The PDK used here is ASAP7 with modified .lib files: the timing, capacitance and power values were changed, while the .lef, .gds and wire RC files are unchanged. All results below are for the modified .lib, and differ from what the original PDK gives.

--- config.mk ---
export PLATFORM = asap7
export DESIGN_NAME = fifo_lifo_sync
export DESIGN_NICKNAME = d
export VERILOG_FILES = /design/src/rtl/fifo_lifo_sync.sv
export SDC_FILE = /design/constraint.sdc
export NUM_CORES = 1
export LEC_CHECK = 0
export ABC_AREA = 1
export BUFFER_PORTS_ARGS = -buffer_cell BUFx2_ASAP7_75t_R
export CAP_MARGIN = 20
export CORE_ASPECT_RATIO = 1.1
export CORE_MARGIN = 1.5
export CORE_UTILIZATION = 55
export CORNER = WC
export DETAILED_ROUTE_END_ITERATION = 16
export HOLD_SLACK_MARGIN = 8.0
export PLACE_DENSITY_LB_ADDON = 0.2
export SYNTH_ARGS = -nofsm -noshare
export SYNTH_HDL_FRONTEND = slang
export SYNTH_SLANG_ARGS = --single-unit
export WC_NLDM_LIB_FILES = /design/modified/asap7sc7p5t_AO_RVT_SS_nldm_211120.lib /design/modified/asap7sc7p5t_INVBUF_RVT_SS_nldm_220122.lib /design/modified/asap7sc7p5t_OA_RVT_SS_nldm_211120.lib /design/modified/asap7sc7p5t_SIMPLE_RVT_SS_nldm_211120.lib /design/modified/asap7sc7p5t_SEQ_RVT_SS_nldm_220123.lib
--- constraint.sdc ---
# times in ps, capacitances in fF
create_clock -name Clk -period 400 [get_ports Clk]
set_input_delay 80 -clock Clk [delete_from_list [all_inputs] [get_ports Clk]]
set_output_delay 80 -clock Clk [all_outputs]
set_load 5 [all_outputs]
--- src/rtl/fifo_lifo_sync.sv ---
// Single-clock FIFO/LIFO buffer with run-time mode, occupancy count, programmable
// almost-full/almost-empty thresholds, sticky error flags, flush and registered read port.
module fifo_lifo_sync #(
    parameter int SIZE     = 8,
    parameter int DEPTH    = 8,
    parameter int ADR_SIZE = 3
) (
    input  logic                Clk,
    input  logic                RST_n,
    input  logic                Mode,
    input  logic                Flush,
    input  logic                Wr_En_in,
    input  logic [SIZE-1:0]     Data_in,
    input  logic                Rd_En_in,
    input  logic [ADR_SIZE:0]   AF_level,
    input  logic [ADR_SIZE:0]   AE_level,
    output logic [SIZE-1:0]     Data_out,
    output logic                Data_valid,
    output logic                Full,
    output logic                Empty,
    output logic                Almost_full,
    output logic                Almost_empty,
    output logic [ADR_SIZE:0]   Count,
    output logic                Overflow,
    output logic                Underflow
);

    localparam logic [ADR_SIZE:0]   CNT_MAX  = (ADR_SIZE+1)'(DEPTH);
    localparam logic [ADR_SIZE:0]   CNT_ONE  = (ADR_SIZE+1)'(1);
    localparam logic [ADR_SIZE-1:0] PTR_ONE  = ADR_SIZE'(1);
    localparam logic [ADR_SIZE-1:0] PTR_LAST = ADR_SIZE'(DEPTH - 1);

    logic [SIZE-1:0]     mem [DEPTH];
    logic                lifo_r;
    logic [ADR_SIZE:0]   count_r;
    logic [ADR_SIZE-1:0] wr_ptr_r;
    logic [ADR_SIZE-1:0] rd_ptr_r;
    logic                ovf_r;
    logic                unf_r;
    logic [SIZE-1:0]     rd_data_p1;
    logic                vld_p1;

    logic                wr_acc_p0;
    logic                rd_acc_p0;
    logic [ADR_SIZE-1:0] top_p0;
    logic [ADR_SIZE-1:0] wr_idx_p0;
    logic [ADR_SIZE-1:0] rd_idx_p0;

    // Pointer advance with explicit wrap so non-power-of-2 depths work.
    function automatic logic [ADR_SIZE-1:0] ptr_next(input logic [ADR_SIZE-1:0] p);
        return (p == PTR_LAST) ? '0 : p + PTR_ONE;
    endfunction

    // Occupancy update; callers only pass accepted operations, so it stays in 0..DEPTH.
    function automatic logic [ADR_SIZE:0] count_next(input logic [ADR_SIZE:0] c,
                                                     input logic w, input logic r);
        if (w && !r) return c + CNT_ONE;
        if (r && !w) return c - CNT_ONE;
        return c;
    endfunction

    // ---- stage p0: request qualification and addressing ----
    assign Full         = (count_r == CNT_MAX);
    assign Empty        = (count_r == '0);
    assign Almost_full  = (count_r >= AF_level);
    assign Almost_empty = (count_r <= AE_level);

    assign wr_acc_p0 = Wr_En_in & ~Full;
    assign rd_acc_p0 = Rd_En_in & ~Empty;

    // Stack top is Count-1; low bits alone suffice because Count never exceeds DEPTH.
    assign top_p0    = count_r[ADR_SIZE-1:0] - PTR_ONE;
    assign wr_idx_p0 = lifo_r ? (rd_acc_p0 ? top_p0 : count_r[ADR_SIZE-1:0]) : wr_ptr_r;
    assign rd_idx_p0 = lifo_r ? top_p0 : rd_ptr_r;

    always_ff @(posedge Clk) begin
        if (RST_n && !Flush && wr_acc_p0)
            mem[wr_idx_p0] <= Data_in;
    end

    // ---- stage p1: registered state and read port ----
    always_ff @(posedge Clk) begin
        if (!RST_n) begin
            lifo_r     <= Mode;
            count_r    <= '0;
            wr_ptr_r   <= '0;
            rd_ptr_r   <= '0;
            ovf_r      <= 1'b0;
            unf_r      <= 1'b0;
            vld_p1     <= 1'b0;
            rd_data_p1 <= '0;
        end else if (Flush) begin
            lifo_r     <= Mode;
            count_r    <= '0;
            wr_ptr_r   <= '0;
            rd_ptr_r   <= '0;
            ovf_r      <= 1'b0;
            unf_r      <= 1'b0;
            vld_p1     <= 1'b0;
        end else begin
            count_r <= count_next(count_r, wr_acc_p0, rd_acc_p0);
            if (!lifo_r && wr_acc_p0)
                wr_ptr_r <= ptr_next(wr_ptr_r);
            if (!lifo_r && rd_acc_p0)
                rd_ptr_r <= ptr_next(rd_ptr_r);
            if (Wr_En_in && Full)
                ovf_r <= 1'b1;
            if (Rd_En_in && Empty)
                unf_r <= 1'b1;
            vld_p1 <= rd_acc_p0;
            if (rd_acc_p0)
                rd_data_p1 <= mem[rd_idx_p0];
        end
    end

    assign Data_out   = rd_data_p1;
    assign Data_valid = vld_p1;
    assign Count      = count_r;
    assign Overflow   = ovf_r;
    assign Underflow  = unf_r;

endmodule

--- asap7_excerpts/config.mk ---
# From asap7/config.mk (excerpt)
# A value set with ?= is a default, which the design's own settings replace.
export DONT_USE_CELLS          = *x1p*_ASAP7* *xp*_ASAP7*
export DONT_USE_CELLS          += SDF* ICG*
export IO_PLACER_H             ?= M4
export IO_PLACER_V             ?= M5
export MIN_ROUTING_LAYER       ?= M2
export MIN_CLK_ROUTING_LAYER   ?= M4
export MAX_ROUTING_LAYER       ?= M7
--- asap7_excerpts/tech.lef ---
# From asap7/lef/asap7_tech_1x_201209.lef (excerpt)
LAYER M1
  TYPE ROUTING ;
  DIRECTION VERTICAL ;
  PITCH 0.036 ;
  WIDTH 0.018 ;
END M1
LAYER M2
  TYPE ROUTING ;
  DIRECTION HORIZONTAL ;
  WIDTH 0.018 ;
  PITCH 0.045 0.036 ;
END M2
LAYER M3
  TYPE ROUTING ;
  DIRECTION VERTICAL ;
  PITCH 0.036 ;
  WIDTH 0.018 ;
END M3
LAYER M4
  TYPE ROUTING ;
  DIRECTION HORIZONTAL ;
  PITCH 0.048 ;
  WIDTH 0.024 ;
END M4
LAYER M5
  TYPE ROUTING ;
  DIRECTION VERTICAL ;
  PITCH 0.048 ;
  WIDTH 0.024 ;
END M5
LAYER M6
  TYPE ROUTING ;
  DIRECTION HORIZONTAL ;
  PITCH 0.064 ;
  WIDTH 0.032 ;
END M6
LAYER M7
  TYPE ROUTING ;
  DIRECTION VERTICAL ;
  PITCH 0.064 ;
  WIDTH 0.032 ;
  TYPE ROUTING ;
  DIRECTION VERTICAL ;
END M7
# From asap7/lef/asap7sc7p5t_28_R_1x_220121a.lef (excerpt)
SITE asap7sc7p5t
  CLASS CORE ;
  SIZE 0.054 BY 0.270 ;
END asap7sc7p5t
--- asap7_excerpts/setRC.tcl ---
# From asap7/setRC.tcl (excerpt)
# kohm/um and fF/um, for estimates until the routed wires are extracted.
set_layer_rc -layer M2 -resistance 4.62311E-02 -capacitance 1.84542E-01
set_layer_rc -layer M3 -resistance 3.63251E-02 -capacitance 1.53955E-01
set_layer_rc -layer M4 -resistance 2.03083E-02 -capacitance 1.89434E-01
set_layer_rc -layer M5 -resistance 1.93005E-02 -capacitance 1.71593E-01
set_layer_rc -layer M6 -resistance 1.18619E-02 -capacitance 1.76146E-01
set_layer_rc -layer M7 -resistance 1.25311E-02 -capacitance 1.47030E-01
set_wire_rc -signal -resistance 3.23151E-02 -capacitance 1.73323E-01
set_wire_rc -clock -resistance 5.13971E-02 -capacitance 1.44549E-01
--- asap7_excerpts/modified/cells.lib ---
/* modified .lib: these are not the original PDK's values */
/* Excerpt of the modified library that the flow read. It holds, for a selection of cell families,
   the type with the most total area after synthesis of run 1. Some cells of the worst setup path
   after layout of run 1 are included. Some of that path's arcs have their delay table, with only
   the index points near the path's slews and loads. Where several tables fit an arc's edges, the
   slowest sets its delay; tables that set no delay on this path are left out. Further tables are
   examples, with their first few index points only. All files have the units and conditions of the
   first. Other cells, attributes and tables are omitted. */
/* /design/modified/asap7sc7p5t_AO_RVT_SS_nldm_211120.lib (modified) */
library (asap7sc7p5t_AO_RVT_SS_nldm_211120) {
  delay_model : table_lookup;
  capacitive_load_unit (1,ff);
  leakage_power_unit : "1pW";
  time_unit : "1ps";
  voltage_unit : "1V";
  nom_voltage : 0.63;
  lu_table_template (delay_template_7x7_x1) {
    variable_1 : input_net_transition;
    variable_2 : total_output_net_capacitance;
  }
  power_lut_template (power_template_7x7_x1) {
    variable_1 : input_transition_time;
    variable_2 : total_output_net_capacitance;
  }
  cell (AO22x1_ASAP7_75t_R) {
    area : 0.13122;
    pin (Y) {
      direction : output;
      function : "(A1 * A2) + (B1 * B2)";
      timing () {
        related_pin : "B2";
        timing_sense : positive_unate;
        timing_type : combinational;
        when : "(!A1 * A2 * B1)";
        cell_fall (delay_template_7x7_x1) {
          index_1 ("10, 20");
          index_2 ("0.72, 1.44");
          values ( \
            "31.2817, 35.4779", \
            "33.4915, 37.6666" \
          );
        }
      }
    }
    pin (A1) {
      direction : input;
      capacitance : 0.298777;
    }
    pin (A2) {
      direction : input;
      capacitance : 0.327384;
    }
    pin (B1) {
      direction : input;
      capacitance : 0.318037;
    }
    pin (B2) {
      direction : input;
      capacitance : 0.340028;
    }
  }
  cell (AOI21x1_ASAP7_75t_R) {
    area : 0.11664;
    leakage_power () {
      value : 2532.28;
    }
    pin (Y) {
      direction : output;
      function : "(!A1 * !B) + (!A2 * !B)";
      internal_power () {
        related_pin : "B";
        when : "(!A1 * !A2)";
        rise_power (power_template_7x7_x1) {
          index_1 ("5, 10");
          index_2 ("0.36, 0.72");
          values ( \
            "0.214698, 0.217327", \
            "0.210998, 0.212392" \
          );
        }
      }
    }
    pin (A1) {
      direction : input;
      capacitance : 0.885327;
    }
    pin (A2) {
      direction : input;
      capacitance : 0.761403;
    }
    pin (B) {
      direction : input;
      capacitance : 0.917061;
    }
  }
}
/* /design/modified/asap7sc7p5t_INVBUF_RVT_SS_nldm_220122.lib (modified) */
library (asap7sc7p5t_INVBUF_RVT_SS_nldm_211120) {
  lu_table_template (delay_template_7x7_x1) {
    variable_1 : input_net_transition;
    variable_2 : total_output_net_capacitance;
  }
  power_lut_template (power_template_7x7_x1) {
    variable_1 : input_transition_time;
    variable_2 : total_output_net_capacitance;
  }
  cell (BUFx3_ASAP7_75t_R) {
    area : 0.08748;
    leakage_power () {
      value : 2121.64;
    }
    pin (Y) {
      direction : output;
      function : "A";
    }
    pin (A) {
      direction : input;
      capacitance : 0.611215;
    }
  }
  cell (BUFx6f_ASAP7_75t_R) {
    area : 0.1458;
    pin (Y) {
      direction : output;
      function : "A";
      timing () {
        related_pin : "A";
        timing_sense : positive_unate;
        timing_type : combinational;
        cell_fall (delay_template_7x7_x1) {
          index_1 ("20, 40, 80");
          index_2 ("2.88, 5.76, 11.52");
          values ( \
            "27.944, 31.2267, 36.703", \
            "34.6181, 37.9233, 43.3708", \
            "44.4461, 47.9998, 53.7723" \
          );
        }
      }
    }
    pin (A) {
      direction : input;
      capacitance : 1.16401;
    }
  }
  cell (INVx1_ASAP7_75t_R) {
    area : 0.04374;
    leakage_power () {
      value : 629.371;
    }
    pin (Y) {
      direction : output;
      function : "!A";
      timing () {
        related_pin : "A";
        timing_sense : negative_unate;
        timing_type : combinational;
        cell_rise (delay_template_7x7_x1) {
          index_1 ("5, 10");
          index_2 ("0.72, 1.44");
          values ( \
            "14.2085, 20.9113", \
            "16.7389, 23.4879" \
          );
        }
      }
      internal_power () {
        related_pin : "A";
        rise_power (power_template_7x7_x1) {
          index_1 ("5, 10, 20");
          index_2 ("0.72, 1.44, 2.88");
          values ( \
            "0.137106, 0.139223, 0.140727", \
            "0.133187, 0.136204, 0.137977", \
            "0.128696, 0.130782, 0.133004" \
          );
        }
      }
    }
    pin (A) {
      direction : input;
      capacitance : 0.607704;
    }
  }
}
/* /design/modified/asap7sc7p5t_OA_RVT_SS_nldm_211120.lib (modified) */
library (asap7sc7p5t_OA_RVT_SS_nldm_211120) {
  lu_table_template (delay_template_7x7_x1) {
    variable_1 : input_net_transition;
    variable_2 : total_output_net_capacitance;
  }
  cell (OA21x2_ASAP7_75t_R) {
    area : 0.10206;
    leakage_power () {
      value : 3643.69;
    }
    pin (Y) {
      direction : output;
      function : "(A1 * B) + (A2 * B)";
      timing () {
        related_pin : "A1";
        timing_sense : positive_unate;
        timing_type : combinational;
        cell_rise (delay_template_7x7_x1) {
          index_1 ("5, 10, 20");
          index_2 ("1.44, 2.88");
          values ( \
            "45.8999, 54.7192", \
            "48.2272, 57.0587", \
            "53.4747, 62.2641" \
          );
        }
      }
    }
    pin (A1) {
      direction : input;
      capacitance : 0.569436;
    }
    pin (A2) {
      direction : input;
      capacitance : 0.602646;
    }
    pin (B) {
      direction : input;
      capacitance : 0.590085;
    }
  }
}
/* /design/modified/asap7sc7p5t_SIMPLE_RVT_SS_nldm_211120.lib (modified) */
library (asap7sc7p5t_SIMPLE_RVT_SS_nldm_211120) {
  lu_table_template (delay_template_7x7_x1) {
    variable_1 : input_net_transition;
    variable_2 : total_output_net_capacitance;
  }
  cell (AND2x2_ASAP7_75t_R) {
    area : 0.08748;
    leakage_power () {
      value : 2574.64;
    }
    pin (Y) {
      direction : output;
      function : "(A * B)";
      timing () {
        related_pin : "A";
        timing_sense : positive_unate;
        timing_type : combinational;
        cell_rise (delay_template_7x7_x1) {
          index_1 ("5, 10, 20");
          index_2 ("1.44, 2.88, 5.76");
          values ( \
            "31.1648, 37.4136, 48.4198", \
            "32.7352, 38.981, 49.9949", \
            "35.6203, 41.8466, 52.8571" \
          );
        }
      }
    }
    pin (A) {
      direction : input;
      capacitance : 0.474346;
    }
    pin (B) {
      direction : input;
      capacitance : 0.519811;
    }
  }
  cell (MAJx2_ASAP7_75t_R) {
    area : 0.13122;
    leakage_power () {
      value : 2690.65;
    }
    pin (Y) {
      direction : output;
      function : "(A * B) + (A * C) + (B * C)";
      timing () {
        related_pin : "A";
        timing_sense : positive_unate;
        timing_type : combinational;
        when : "(B * !C)";
        cell_fall (delay_template_7x7_x1) {
          index_1 ("10, 20, 40");
          index_2 ("1.44, 2.88");
          values ( \
            "59.9715, 68.0402", \
            "64.0214, 72.0887", \
            "73.2203, 81.17" \
          );
        }
      }
    }
    pin (A) {
      direction : input;
      capacitance : 0.433586;
    }
    pin (B) {
      direction : input;
      capacitance : 0.816059;
    }
    pin (C) {
      direction : input;
      capacitance : 0.688444;
    }
  }
  cell (NAND2x1_ASAP7_75t_R) {
    area : 0.08748;
    leakage_power () {
      value : 1478.86;
    }
    pin (Y) {
      direction : output;
      function : "(!A) + (!B)";
      timing () {
        related_pin : "A";
        timing_sense : negative_unate;
        timing_type : combinational;
        cell_rise (delay_template_7x7_x1) {
          index_1 ("5, 10, 20");
          index_2 ("0.72, 1.44");
          values ( \
            "20.3799, 26.8421", \
            "22.6184, 29.1361", \
            "27.435, 33.9131" \
          );
        }
      }
    }
    pin (A) {
      direction : input;
      capacitance : 0.971144;
    }
    pin (B) {
      direction : input;
      capacitance : 0.970666;
    }
  }
  cell (NOR2x1_ASAP7_75t_R) {
    area : 0.08748;
    leakage_power () {
      value : 1528.36;
    }
    pin (Y) {
      direction : output;
      function : "(!A * !B)";
      timing () {
        related_pin : "A";
        timing_sense : negative_unate;
        timing_type : combinational;
        cell_rise (delay_template_7x7_x1) {
          index_1 ("5, 10, 20");
          index_2 ("0.72, 1.44");
          values ( \
            "19.9409, 26.5906", \
            "22.2748, 28.9738", \
            "26.3151, 33.0642" \
          );
        }
      }
    }
    pin (A) {
      direction : input;
      capacitance : 1.06243;
    }
    pin (B) {
      direction : input;
      capacitance : 1.07989;
    }
  }
  cell (OR2x2_ASAP7_75t_R) {
    area : 0.08748;
    pin (Y) {
      direction : output;
      function : "(A) + (B)";
      timing () {
        related_pin : "A";
        timing_sense : positive_unate;
        timing_type : combinational;
        cell_fall (delay_template_7x7_x1) {
          index_1 ("10, 20");
          index_2 ("1.44, 2.88");
          values ( \
            "35.0187, 39.996", \
            "37.4412, 42.4167" \
          );
        }
      }
    }
    pin (A) {
      direction : input;
      capacitance : 0.496686;
    }
    pin (B) {
      direction : input;
      capacitance : 0.511162;
    }
  }
  cell (OR4x1_ASAP7_75t_R) {
    area : 0.10206;
    leakage_power () {
      value : 1363.49;
    }
    pin (Y) {
      direction : output;
      function : "(A) + (B) + (C) + (D)";
    }
    pin (A) {
      direction : input;
      capacitance : 0.581687;
    }
    pin (B) {
      direction : input;
      capacitance : 0.535374;
    }
    pin (C) {
      direction : input;
      capacitance : 0.531146;
    }
    pin (D) {
      direction : input;
      capacitance : 0.551193;
    }
  }
  cell (XOR2x2_ASAP7_75t_R) {
    area : 0.16038;
    leakage_power () {
      value : 2764.89;
    }
    pin (Y) {
      direction : output;
      function : "(A * !B) + (!A * B)";
      timing () {
        related_pin : "A";
        timing_sense : positive_unate;
        timing_type : combinational;
        when : "!B";
        cell_rise (delay_template_7x7_x1) {
          index_1 ("5, 10");
          index_2 ("1.44, 2.88");
          values ( \
            "35.9602, 42.6069", \
            "37.5459, 44.1783" \
          );
        }
      }
    }
    pin (A) {
      direction : input;
      capacitance : 0.737112;
    }
    pin (B) {
      direction : input;
      capacitance : 0.784006;
    }
  }
}
/* /design/modified/asap7sc7p5t_SEQ_RVT_SS_nldm_220123.lib (modified) */
library (asap7sc7p5t_SEQ_RVT_SS_nldm_220123) {
  lu_table_template (delay_template_7x7) {
    variable_1 : input_net_transition;
    variable_2 : total_output_net_capacitance;
  }
  power_lut_template (passive_power_template_7x1) {
    variable_1 : input_transition_time;
  }
  cell (DFFHQNx1_ASAP7_75t_R) {
    area : 0.2916;
    leakage_power () {
      value : 4029.75;
    }
    pin (QN) {
      direction : output;
      function : "IQN";
      timing () {
        related_pin : "CLK";
        timing_sense : non_unate;
        timing_type : rising_edge;
        cell_fall (delay_template_7x7) {
          index_1 ("20, 40");
          index_2 ("1.44, 2.88");
          values ( \
            "66.9699, 77.5659", \
            "72.5003, 83.0987" \
          );
        }
      }
    }
    pin (CLK) {
      direction : input;
      capacitance : 0.486835;
      internal_power () {
        when : "(!D * !QN)";
        fall_power (passive_power_template_7x1) {
          index_1 ("5, 10");
          values ( \
            "0.455815, 0.453691" \
          );
        }
      }
    }
    pin (D) {
      direction : input;
      capacitance : 0.571951;
    }
    ff (IQN,IQNN) {
      clocked_on : "CLK";
      next_state : "!D";
    }
  }
}
# results with the modified .lib
* Yosys cells after proc, flatten, opt, wreduce, memory -nomap -nowiden
Memory sizes are Yosys's and may differ from the RTL's. A register that Yosys moved wholly into a read port is not among the register bits. Index checks and enable logic that the tools add are counted.
Operators by class: $add $sub $neg 5, order comparisons 2, equality and inequality tests 4, mux-type cells 20, bitwise gates (word level) 6, reductions and logical operators 17
Operator list (count):
- two-way mux 4 bit | 4
- two-way mux 3 bit | 5
- two-way mux 1 bit | 11
- logical AND 1 bit | 8
- adder 3 x 1 -> 3 bit, second input constant | 2
- == test 3 bit, second input constant | 2
- logical NOT 1 bit | 5
- adder 4 x 1 -> 4 bit, second input constant | 1
- == test 4 bit, second input constant | 1
- greater-or-equal comparator 4 bit | 1
- <= comparator 4 bit | 1
- logical NOT 4 bit | 1
- inverter 1 bit | 4
- subtractor 4 x 1 -> 4 bit, second input constant | 1
- subtractor 3 x 1 -> 3 bit, second input constant | 1
- bitwise AND 1 bit | 2
- != test 2 x 1 -> 1 bit, second input constant | 1
- AND reduction 2 bit | 1
- nonzero test 2 bit | 1
- OR reduction 2 bit | 1
Word-level totals: bits in registers 14, RAM bits 64, bits of input ports 22, logic and storage cells 62, memories kept 1
Memories:
- mem | words 8, bits a word 8, rd ports 1, clocked after memory_dff 1, wr ports 1, RTL line 33 | logic [SIZE-1:0] mem [DEPTH];

* Logic depth before layout (Yosys ltp)
Gate-level depths: netlist of run 1.
depth after elaboration 13, gate-level depth with buffers 10, mapped depth without buffers 8

* Least setup slack after synthesis of run 1
No wires, ideal clock.
path kind reg-to-reg, from register count_r[3] (netlist: Count[3]), to memory mem[1][0], setup time 24.2 ps, data arrival time 423.1 ps, slack -47.3 ps, cell stages (with the launch flop) 7, buffers on the path 0, path through DFFHQNx1 > INVx2 > AOI21x1 > NAND2x1 > NOR2x2 > AND2x4 > AOI21x1
On the way: word-level cells in the longest chain between the ends 6, elaborated cells between the ends (all ways) 11, those cells by class eq/ne: 1; mux: 4; bitwise: 4; reduce/logical: 2
Ends and longest elaborated chain:
- from (decl) | RTL line 35 | logic [ADR_SIZE:0] count_r;
- from (signal assigned) | RTL line 101 | count_r <= count_next(count_r, wr_acc_p0, rd_acc_p0);
- == test 4 bit | RTL line 63 | assign Full = (count_r == CNT_MAX);
- inverter 1 bit | RTL line 68 | assign wr_acc_p0 = Wr_En_in & ~Full;
- bitwise AND 1 bit | RTL line 68
- logical AND 1 bit | RTL line 77 | if (RST_n && !Flush && wr_acc_p0)
- two-way mux 1 bit | RTL line 77
- two-way mux 1 bit (not written as such) | RTL line 78 | mem[wr_idx_p0] <= Data_in;
- to (decl) | RTL line 33
Several ways; a longest one is shown, not always the timed one.

* Worst setup path in the final report of run 1
from register count_r[0] (netlist: Count[0]), to output port Almost_empty
On the way: word-level cells in the longest chain between the ends 1
Ends and longest elaborated chain:
- <= comparator 4 bit | RTL line 66 | assign Almost_empty = (count_r <= AE_level);
- to (decl) | RTL line 22 | output logic Almost_empty,
Every way passes these cells.

* Use of the excerpt's cells after synthesis of run 1
Instances and area:
- DFFHQNx1 | count 86, area 25.078 µm²
- AOI21x1 | count 175, area 20.412 µm²
- INVx1 | count 110, area 4.811 µm²
- NAND2x1 | count 33, area 2.887 µm²
- AND2x2 | count 16, area 1.400 µm²
- BUFx3 | count 11, area 0.962 µm²
- BUFx6f | count 4, area 0.583 µm²
- XOR2x2 | count 2, area 0.321 µm²
- OR4x1 | count 3, area 0.306 µm²
- AO22x1 | count 2, area 0.262 µm²
- OA21x2 | count 2, area 0.204 µm²
- NOR2x1 | count 2, area 0.175 µm²
- OR2x2 | count 2, area 0.175 µm²
- MAJx2 | count 1, area 0.131 µm²
- types not in the excerpt (14) | count 144, area 13.676 µm²
- total | count 593, area 71.384 µm²

* Slew, load and delay along the final worst setup path of run 1
With extracted wires. A load is pins plus wire; the timer also models wire resistance, so a delay can differ from the table's value at that load.
Launch: path kind reg-to-output, clock arrival at the launching flip-flop 91.0 ps
Arcs:
- DFFHQNx1 | pins CLK -> QN, edges rise -> fall, wire delay to the input 0.0 ps, input slew 37.0 ps, fanout 2, load 1.77 fF, cell delay 74.1 ps
- BUFx6f | pins A -> Y, edges fall -> fall, wire delay to the input 0.1 ps, input slew 35.6 ps, fanout 2, load 1.98 fF, cell delay 32.1 ps
- OR2x2 | pins A -> Y, edges fall -> fall, wire delay to the input 0.1 ps, input slew 10.8 ps, fanout 1, load 0.47 fF, cell delay 31.8 ps
- MAJx2 | pins A -> Y, edges fall -> fall, wire delay to the input 0.0 ps, input slew 12.1 ps, fanout 1, load 0.51 fF, cell delay 55.6 ps
- AO21x1 | pins B -> Y, edges fall -> fall, wire delay to the input 0.0 ps, input slew 21.1 ps, fanout 1, load 0.52 fF, cell delay 28.1 ps
- AO22x1 | pins B2 -> Y, edges fall -> fall, wire delay to the input 0.1 ps, input slew 10.9 ps, fanout 1, load 0.80 fF, cell delay 31.9 ps
- BUFx3 | pins A -> Y, edges fall -> fall, wire delay to the input 0.1 ps, input slew 15.1 ps, fanout 1, load 5.19 fF, cell delay 34.9 ps
At the end point: data arrival time 380.4 ps, data required time 320.0 ps, slack -60.4 ps

# results with the modified .lib
==> metrics.md, run 1 <==
| Metric | Value |
|---|---|
| # nets final | `721` |
| Period minus WS final | `460 ps` |
| P_int | `473 uW` |
| Synth Cell Area | `71.4 sq um` |
| Fraction of layout cells with a size suffix above 1 | `26.9%` |
| Sequential share of power | `44.6%` |
| RSZ-0062 raised after global routing | `yes` |
| Number of max-cap violations | `0` |
| Worst EP arrival | `380 ps` |
| Starting density of the core | `56.9%` |
| CP Cell Sequence | `BUFx6f > OR2x2 > MAJx2 > AO21x1 > AO22x1 > BUFx3` |
| Fmax | `2170 MHz` |
| Clk network pwr share | `19.1%` |
| DRT Pass-1 Iters | `2` |
| Hold path depth | `2` |
| FF+latch count, synth | `86` |
| Reg2Reg Depth | `10` |
| Syn Inst Count | `593` |
| Total Wirelength | `1480 um` |
| Sw frac | `30.6%` |
| Initial DRC Count | `65` |
| CTS Sinks | `86` |
| GRT overflow | `0` |
| Switch Pwr | `209 uW` |
| # rows | `43` |
| Final hold vios | `0` |
| Die width | `13.9 um` |
| Fill cells | `682` |
| Largest net degree at the start of global routing | `33` |
| Root Driver | `BUFx4` |
| Core footprint | `125 sq um` |
| First-pass GRT wire length | `2410 um` |
| Max-Slew Margin vs Limit | `24.6%` |
| Routability cong. | `0.553` |
| Yosys warning count | `1` |
| Setup crit start kind | `register` |
| # IOs | `41` |
| CP max stage cell | `DFFHQNx1` |
| Cts bufs inserted | `9` |
| Via count | `5300` |
| Crit Path Class | `register to output port` |
| P per Cell Area | `8000 mW/mm^2` |
| Tot Pwr | `683 uW` |
| Post-route clock period utilization | `115%` |
| Synthesized Nets | `615` |
| Inst Count DP | `749` |
| Per-cell routed wire length | `1.88 um` |
| Logic gate share of total power | `36.3%` |
| Min-Delay Path Class | `input pin to register` |
| CTS max path bufs | `2` |
| Status | `finished, violations left` |
| Fin. max-slew vios | `0` |
| Ant diodes | `0` |
| Clk Latency, worst-skew pair | `92 ps` |
| Seq/Total Area, Yosys | `35.1%` |
| Distinct cells, synth | `28` |
| Vias in the first global route | `4990` |
| Clock Skew | `5.81 ps` |
| Avg Inst Size Synth | `0.120 sq um` |
| Layout area overhead | `19.5%` |
| Final WS setup | `-60.4 ps` |
| Worst-Margin Slew | `241 ps` |
| Setup TNS | `-2163 ps` |
| Port bufs | `40` |
| Post-DP HPWL | `1110 um` |
| Placement Setup Slack | `-6.49 ps` |
| R2R setup slack | `-40 ps` |
| Die area | `207 sq um` |
| H-tree depth | `3` |
| LEAKAGE | `1.20 uW` |
| Post-route insts no fill | `788` |
| Crit-path max cell delay | `74 ps` |
| CP endpoint kind | `output port` |
| Hold endpoint | `lifo_r$_DFFE_PP_` |
| ANT nets after route | `0` |
| # hold bufs at CTS | `0` |
| DRC | `0` |
| Clk slew on worst S/H paths | `37 ps` |
| Die Height | `14.9 um` |
| Hold wc startpoint | `Mode` |
| R2r endpoint | `mem[0][6]$_DFFE_PP_` |
| Worst r2r src | `Count[0]$_SDFFE_PP0P_` |
| # setup viols final | `80` |
| Violations in the final reports | `negative setup slack` |
| TritonCTS clock tree | `done` |
| Drt via density | `6.73` |
| Req. time, crit path | `320 ps` |
| All-Layer GR Usage | `8.88%` |
| VDD IR max | `0.00639 V` |
| CP max FO | `2` |
cells in the final DEF, fill, tap and decap left out:
cell type / n
NOR2x2: 2
INVx5: 1
MAJx2: 1
AND2x2: 9
OA22x2: 1
OR4x1: 3
AOI211x1: 7
NAND2x2: 2
BUFx3: 26
AND3x1: 16
OR2x2: 2
XOR2x2: 2
AND2x4: 12
INVx2: 10
INVx3: 3
AO21x1: 85
DFFHQNx1: 86
INVx4: 2
XNOR2x2: 1
OA21x2: 2
BUFx2: 70
NOR2x1: 1
INVx8: 1
AO221x1: 1
INVx1: 102
BUFx6f: 24
BUFx12f: 3
BUFx4: 9
AOI21x1: 175
AOI22x1: 3
AO21x2: 1
NAND2x1: 32
AO22x1: 2
BUFx4f: 5
Yosys cell counts:
library cell / count / share of area, %
AOI211x1: 7 / 1.7
NOR2x2: 1 / 0.20
AO221x1: 1 / 0.20
INVx2: 6 / 0.49
OR4x1: 3 / 0.43
OA22x2: 1 / 0.20
BUFx3: 11 / 1.3
NOR2x1: 2 / 0.25
MAJx2: 1 / 0.18
OA21x2: 2 / 0.29
INVx4: 1 / 0.12
AND2x4: 5 / 1.0
AOI22x1: 3 / 0.61
AO21x1: 86 / 11
AND3x1: 16 / 2.0
XNOR2x2: 1 / 0.22
BUFx4f: 2 / 0.33
BUFx2: 13 / 1.3
DFFHQNx1: 86 / 35
AO22x1: 2 / 0.37
OR2x2: 2 / 0.25
XOR2x2: 2 / 0.45
BUFx6f: 4 / 0.82
INVx1: 110 / 6.7
NAND2x2: 1 / 0.20
AND2x2: 16 / 2.0
AOI21x1: 175 / 29
NAND2x1: 33 / 4.0
worst max path at each step:
stage,start,end,slack [ps],cells past startpoint
finish,Count[0]$_SDFFE_PP0P_,Almost_empty,-60,6
global route,Count[0]$_SDFFE_PP0P_,Almost_empty,-72,6
CTS,Count[0]$_SDFFE_PP0P_,Almost_empty,-64,6
detailed placement,Count[0]$_SDFFE_PP0P_,Data_out[6]$_SDFFE_PN0P_,-6,9
global placement,Count[0]$_SDFFE_PP0P_,Data_out[6]$_SDFFE_PN0P_,-2,9
floorplan,Count[3]$_SDFFE_PP0P_,mem[7][2]$_DFFE_PP_,-27,8
per-layer routing:
metal,routed length (um),track usage (%)
M4,116,1.68
M5,45,2.88
M6,0,0
M3,789,19.2
M7,0,0
M2,533,19.1
power by group through the flow:
| stage | Combinational (uW) | Clock [uW] | Sequential [uW] |
|---|---|---|---|
| finish | 248 | 130 | 304 |
| global route | 261 | 137 | 307 |
| CTS | 241 | 131 | 305 |
| detailed placement | 233 | 0 | 314 |
| global placement | 229 | 0 | 313 |
| floorplan | 197 | 0 | 311 |
logic make-up (layout without fill, tap and decap cells):
kind of cell | Yosys count | in the layout | synth area share [%]
compound gates | 277 | 277 | 42.5
xor+xnor | 3 | 3 | 0.674
fa+ha+maj | 1 | 1 | 0.184
buf+inv | 147 | 256 | 11.2
flops | 86 | 86 | 35.1
simple gates | 79 | 79 | 10.3
registers in the layout (all words and copies together) (netlist names):
register    count
Overflow        1
wr_ptr_r        3
Data_valid      1
lifo_r          1
Count           4
rd_ptr_r        3
Underflow       1
mem            64
Data_out        8
critical path: cells and delay by family (launching register included):
kind / cells / cell delay (ps)
DFF: 1 / 74
buffers and inverters: 2 / 67
AOI/OAI and AO/OA: 2 / 60
adders and majority gates: 1 / 56
and+or+nand+nor: 1 / 32
stage by stage:
stage	cell area [sq um]	util [%]	hold WS, ps
finish	85.3	68.0	15.5
global route	85.3	68.0	8.32
CTS	83.6	66.7	12.3
detailed placement	79.7	63.6	77.7
global placement	79.7	63.6	77.0
floorplan	71.5	-	74.9
what timing repair did:
action / in CTS / in global routing
gates resized for setup: 46 / 28
pin swaps: 12 / 13
setup buffers: 16 / 9
cloned: 0 / 1
endpoints found under the setup margin: 52 / 84
area by class of cell:
class                           instances  area (sq um)  share of cell area (%)
Clock buffer                           12          1.18                    1.38
Clock inverter                          2         0.146                   0.171
Inverter                              117          5.54                    6.49
Multi-Input combinational cell        360          38.9                    45.6
Sequential cell                        86          25.1                    29.4
Tap cell                               86          2.51                    2.94
Timing Repair Buffer                  125          12.0                    14.0
Power figures use the tool's default switching activity.
==> inputs of run 2 (changes only) <==
RECOVER_POWER = 100   (was unset)
# results with the modified .lib
==> metrics.md, run 2 (synthesized netlist as in run 1, its figures left out) <==
| Metric | Value |
|---|---|
| Sw frac | `30.6%` |
| Initial DRC Count | `63` |
| LEAKAGE | `1.20 uW` |
| Max reg flops | `64` |
| Vias in the first global route | `4990` |
| Fill cells | `688` |
| Placed Area | `79.7 sq um` |
| Violations in the final reports | `negative setup slack` |
| Most frequent cells in the layout | `AOI21x1 (175), INVx1 (102), DFFHQNx1 (86)` |
| CTS Sinks | `86` |
| Post-route clock period utilization | `115%` |
| Post-DP HPWL | `1110 um` |
| Clk Latency, worst-skew pair | `92 ps` |
| Multi-input logic area | `38.8 sq um` |
| Fmax | `2170 MHz` |
| Final hold vios | `0` |
| Status | `finished, violations left` |
| ANT nets after route | `0` |
| Port bufs | `40` |
| Die Height | `14.9 um` |
| WHS | `15.3 ps` |
| Period minus WS final | `461 ps` |
| Cts bufs inserted | `9` |
| Max-Slew Margin vs Limit | `24.5%` |
| Fraction of layout cells with a size suffix above 1 | `26.9%` |
| GRT overflow | `0` |
| CP max FO | `2` |
| Starting density of the core | `56.9%` |
| P per Cell Area | `8020 mW/mm^2` |
| Core footprint | `125 sq um` |
| Die width | `13.9 um` |
| # nets final | `721` |
| VDD IR max | `0.00639 V` |
| Worst-Margin Slew | `241 ps` |
| Worst EP arrival | `381 ps` |
| # rows | `43` |
| Most common cell after layout, fill and taps aside | `AOI21x1` |
| RSZ-0062 raised after global routing | `yes` |
| Req. time, crit path | `320 ps` |
| DRC | `0` |
| P_int | `472 uW` |
| Crit Path Class | `register to output port` |
| Logic gate share of total power | `36.3%` |
| Switch Pwr | `209 uW` |
| Die area | `207 sq um` |
| TritonCTS clock tree | `done` |
| Post-route insts no fill | `788` |
| Number of max-cap violations | `0` |
| Clk network pwr share | `19.1%` |
| Largest net degree at the start of global routing | `33` |
| Clk slew on worst S/H paths | `37 ps` |
| Setup crit start kind | `register` |
| Tot Pwr | `682 uW` |
| H-tree depth | `3` |
| Fin. max-slew vios | `0` |
| DRT Pass-1 Iters | `2` |
| Final WS setup | `-61.0 ps` |
| All-Layer GR Usage | `8.88%` |
| Per-cell routed wire length | `1.89 um` |
| Ant diodes | `0` |
| # setup viols final | `83` |
| Cell area after layout | `85.1 sq um` |
| Sequential share of power | `44.6%` |
| Min-Delay Path Class | `input pin to register` |
| Inst Count DP | `749` |
| # hold bufs at CTS | `0` |
| Clock Skew | `5.71 ps` |
| Via count | `5321` |
| Storage element area | `25.1 sq um` |
| First-pass GRT wire length | `2410 um` |
| CP endpoint kind | `output port` |
| Root Driver | `BUFx4` |
| Drt via density | `6.75` |
| CTS max path bufs | `2` |
| Layout area overhead | `19.3%` |
| Routability cong. | `0.553` |
| # IOs | `41` |
| Total Wirelength | `1490 um` |
| Largest register by flop count | `mem` |
## run 2: power by group through the flow
stage / Sequential [uW] / Combinational, uW / Clock (uW)
2_1_floorplan: 311 / 197 / 0
3_3_place_gp: 313 / 229 / 0
3_5_place_dp: 314 / 233 / 0
4_1_cts: 305 / 241 / 131
5_1_grt: 307 / 261 / 137
6_report: 304 / 247 / 131
## run 2: layout make-up
class	instances	area share, %
clock inverters	2	0.171
multi-input cells	360	45.6
well taps	86	2.95
repair buffers	125	13.9
inverters	117	6.51
flip-flops and latches	86	29.5
clock buffers	12	1.39
## run 2: metrics by stage
stage	setup WS (ps)	util, %	TNS (ps)
final	-61.0	67.9	-3133
after global routing	-72.5	67.9	-4287
after CTS	-63.5	66.7	-1262
after detailed placement	-6.49	63.6	-81.7
after global placement	-2.50	63.6	-2.50
after floorplan	-26.6	-	-1286
## run 2: worst paths after layout
check                      startpoint                        to  slack, ps  cells past startpoint
max             Count[0]$_SDFFE_PP0P_              Almost_empty        -61                      6
min reg2reg  Data_out[5]$_SDFFE_PN0P_  Data_out[5]$_SDFFE_PN0P_         77                      2
min                              Mode          lifo_r$_DFFE_PP_         15                      2
max reg2reg     Count[0]$_SDFFE_PP0P_       mem[0][6]$_DFFE_PP_        -53                     10
## run 2: layer usage
layer	track usage, %	wire length [um]
M3	19.2	790
M7	0	0
M4	1.68	116
M6	0	0
M5	2.88	45
M2	19.1	535
## run 2: worst max-delay path: stages (launching register included)
cell      delay, ps
DFFHQNx1         74
BUFx6f           32
OR2x2            32
MAJx2            56
AO21x1           28
AO22x1           32
BUFx3            35
## run 2: timing repair
item                                    4_1_cts  5_1_grt
endpoints found under the hold margin         0        0
endpoints found under the setup margin       52       84
setup buffers                                16        9
pin swaps                                    12       13
gates resized for setup                      46       28
gates cloned                                  0        1
==> inputs of run 3 (changes only) <==
CAP_MARGIN = unset   (was 20)
CORE_UTILIZATION = 65   (was 55)
clock period = 560 ps   (was 400 ps; I/O delays follow)
# results with the modified .lib
==> metrics.md, run 3 (synthesized netlist as in run 1, its figures left out) <==
| Metric | Value |
|---|---|
| Crit. Startpoint | `lifo_r$_DFFE_PP_` |
| CTS max path bufs | `2` |
| # nets final | `656` |
| Ant diodes | `0` |
| TritonCTS clock tree | `done` |
| # setup viols final | `0` |
| LEAKAGE | `1.02 uW` |
| Sw frac | `32.7%` |
| Wl on M2 | `528 um` |
| Worst r2r src | `lifo_r$_DFFE_PP_` |
| Period minus WS final | `533 ps` |
| Per-cell routed wire length | `1.97 um` |
| Hold wc startpoint | `Mode` |
| Die area | `182 sq um` |
| RSZ-0062 raised after global routing | `no` |
| M3 wire len | `696 um` |
| Clk network pwr share | `21.0%` |
| First-pass GRT wire length | `2300 um` |
| DRT Pass-1 Iters | `4` |
| Largest register by flop count | `mem` |
| Post-DP HPWL | `1080 um` |
| Initial DRC Count | `145` |
| # rows | `40` |
| Most common cell after layout, fill and taps aside | `AOI21x1` |
| Post-route insts no fill | `719` |
| CP endpoint kind | `register` |
| Final hold vios | `0` |
| VDD IR max | `0.00302 V` |
| All-Layer GR Usage | `9.85%` |
| CP max FO | `25` |
| Switch Pwr | `155 uW` |
| Post-route clock period utilization | `95.2%` |
| Layout area overhead | `7.88%` |
| GRT overflow | `0` |
| Fmax | `1880 MHz` |
| Clock Skew | `7.83 ps` |
| Starting density of the core | `66.5%` |
| M4 wire len | `132 um` |
| CTS Sinks | `86` |
| Number of max-cap violations | `0` |
| P per Cell Area | `6160 mW/mm^2` |
| Die Height | `14.0 um` |
| DRC | `0` |
| Max reg flops | `64` |
| Inst Count DP | `703` |
| # hold bufs at CTS | `0` |
| Post CTS Setup Buffer Count | `0` |
| Worst-Margin Slew | `251 ps` |
| Most frequent cells in the layout | `AOI21x1 (175), INVx1 (114), DFFHQNx1 (86), AO21x1 (86), BUFx2 (55)` |
| Min-Delay Path Class | `input pin to register` |
| Fraction of layout cells with a size suffix above 1 | `17.4%` |
| Clk Latency, worst-skew pair | `96 ps` |
| Setup crit start kind | `register` |
| Largest net degree at the start of global routing | `33` |
| Core footprint | `107 sq um` |
| Crit Path Class | `register to register` |
| Via count | `5078` |
| # resized after CTS | `0` |
| Drt via density | `7.06` |
| # IOs | `41` |
| Req. time, crit path | `637 ps` |
| Port bufs | `40` |
| Vias in the first global route | `4758` |
| Total Wirelength | `1420 um` |
| Worst EP arrival | `610 ps` |
| P_int | `319 uW` |
| Root Driver | `BUFx4` |
| Routability cong. | `0.542` |
| Fin. max-slew vios | `0` |
| Logic gate share of total power | `33.0%` |
| Setup TNS | `0 ps` |
| Cts bufs inserted | `9` |
| Max-Slew Margin vs Limit | `21.5%` |
| ANT nets after route | `0` |
| H-tree depth | `3` |
| Clk slew on worst S/H paths | `42 ps` |
| Die width | `13.0 um` |
| Status | `finished, final reports clean` |
| Sequential share of power | `45.9%` |
## run 3: cell types whose count changed in the layout (fill, tap and decap cells not counted), sizes merged
cell and change:
BUF -68, INV +5
## run 3: final timing paths
check	end	slack, ps	cells after the start
worst min register to register	Data_out[3]$_SDFFE_PN0P_	77	2
worst max register to register	Data_out[0]$_SDFFE_PN0P_	27	8
worst max-delay path	Data_out[0]$_SDFFE_PN0P_	27	8
worst min-delay path	lifo_r$_DFFE_PP_	45	2
## run 3: power by group through the flow
stage | combinational, uW | sequential (uW) | clock [uW]
2_1_floorplan | 140 | 222 | 0
3_3_place_gp | 154 | 224 | 0
3_5_place_dp | 158 | 225 | 0
4_1_cts | 158 | 218 | 99.5
5_1_grt | 166 | 220 | 104
6_report | 157 | 218 | 99.9
## run 3: stage by stage
stage          total power, uW  util (%)  instance area [sq um]  setup slack [ps]  hold WS [ps]
3_3_place_gp               379      70.5                   75.7              39.4          77.2
5_1_grt                    490      71.8                   77.0              6.66          40.2
3_5_place_dp               382      70.5                   75.7              35.0          78.1
6_report                   475      71.8                   77.0              26.8          44.6
2_1_floorplan              363         -                   71.4               113          74.9
4_1_cts                    476      72.0                   77.2              36.3          44.6
## run 3: per-layer routing
layer	GRT usage [%]	part of all wire, %
M2	21.9	37
M3	19.5	49
M4	3.13	9.3
M5	3.54	4.0
M6	0	0.14
M7	0	0
## run 3: cell type report
class / count / area (sq um)
Multi-Input combinational cell: 360 / 38.3
Clock buffer: 9 / 0.919
Timing Repair Buffer: 60 / 4.62
Inverter: 117 / 5.16
Clock inverter: 7 / 0.627
Tap cell: 80 / 2.33
Sequential cell: 86 / 25.1
Fill cell: 557 / 30.3
## run 3: critical path, cell delays in order, from the launching register on
cell and delay [ps]:
DFFHQNx1 99, INVx1 89, NAND2x2 38, AND2x4 78
INVx1 121, AOI21x1 30, AOI21x1 20, AOI21x1 15
AOI21x1 17
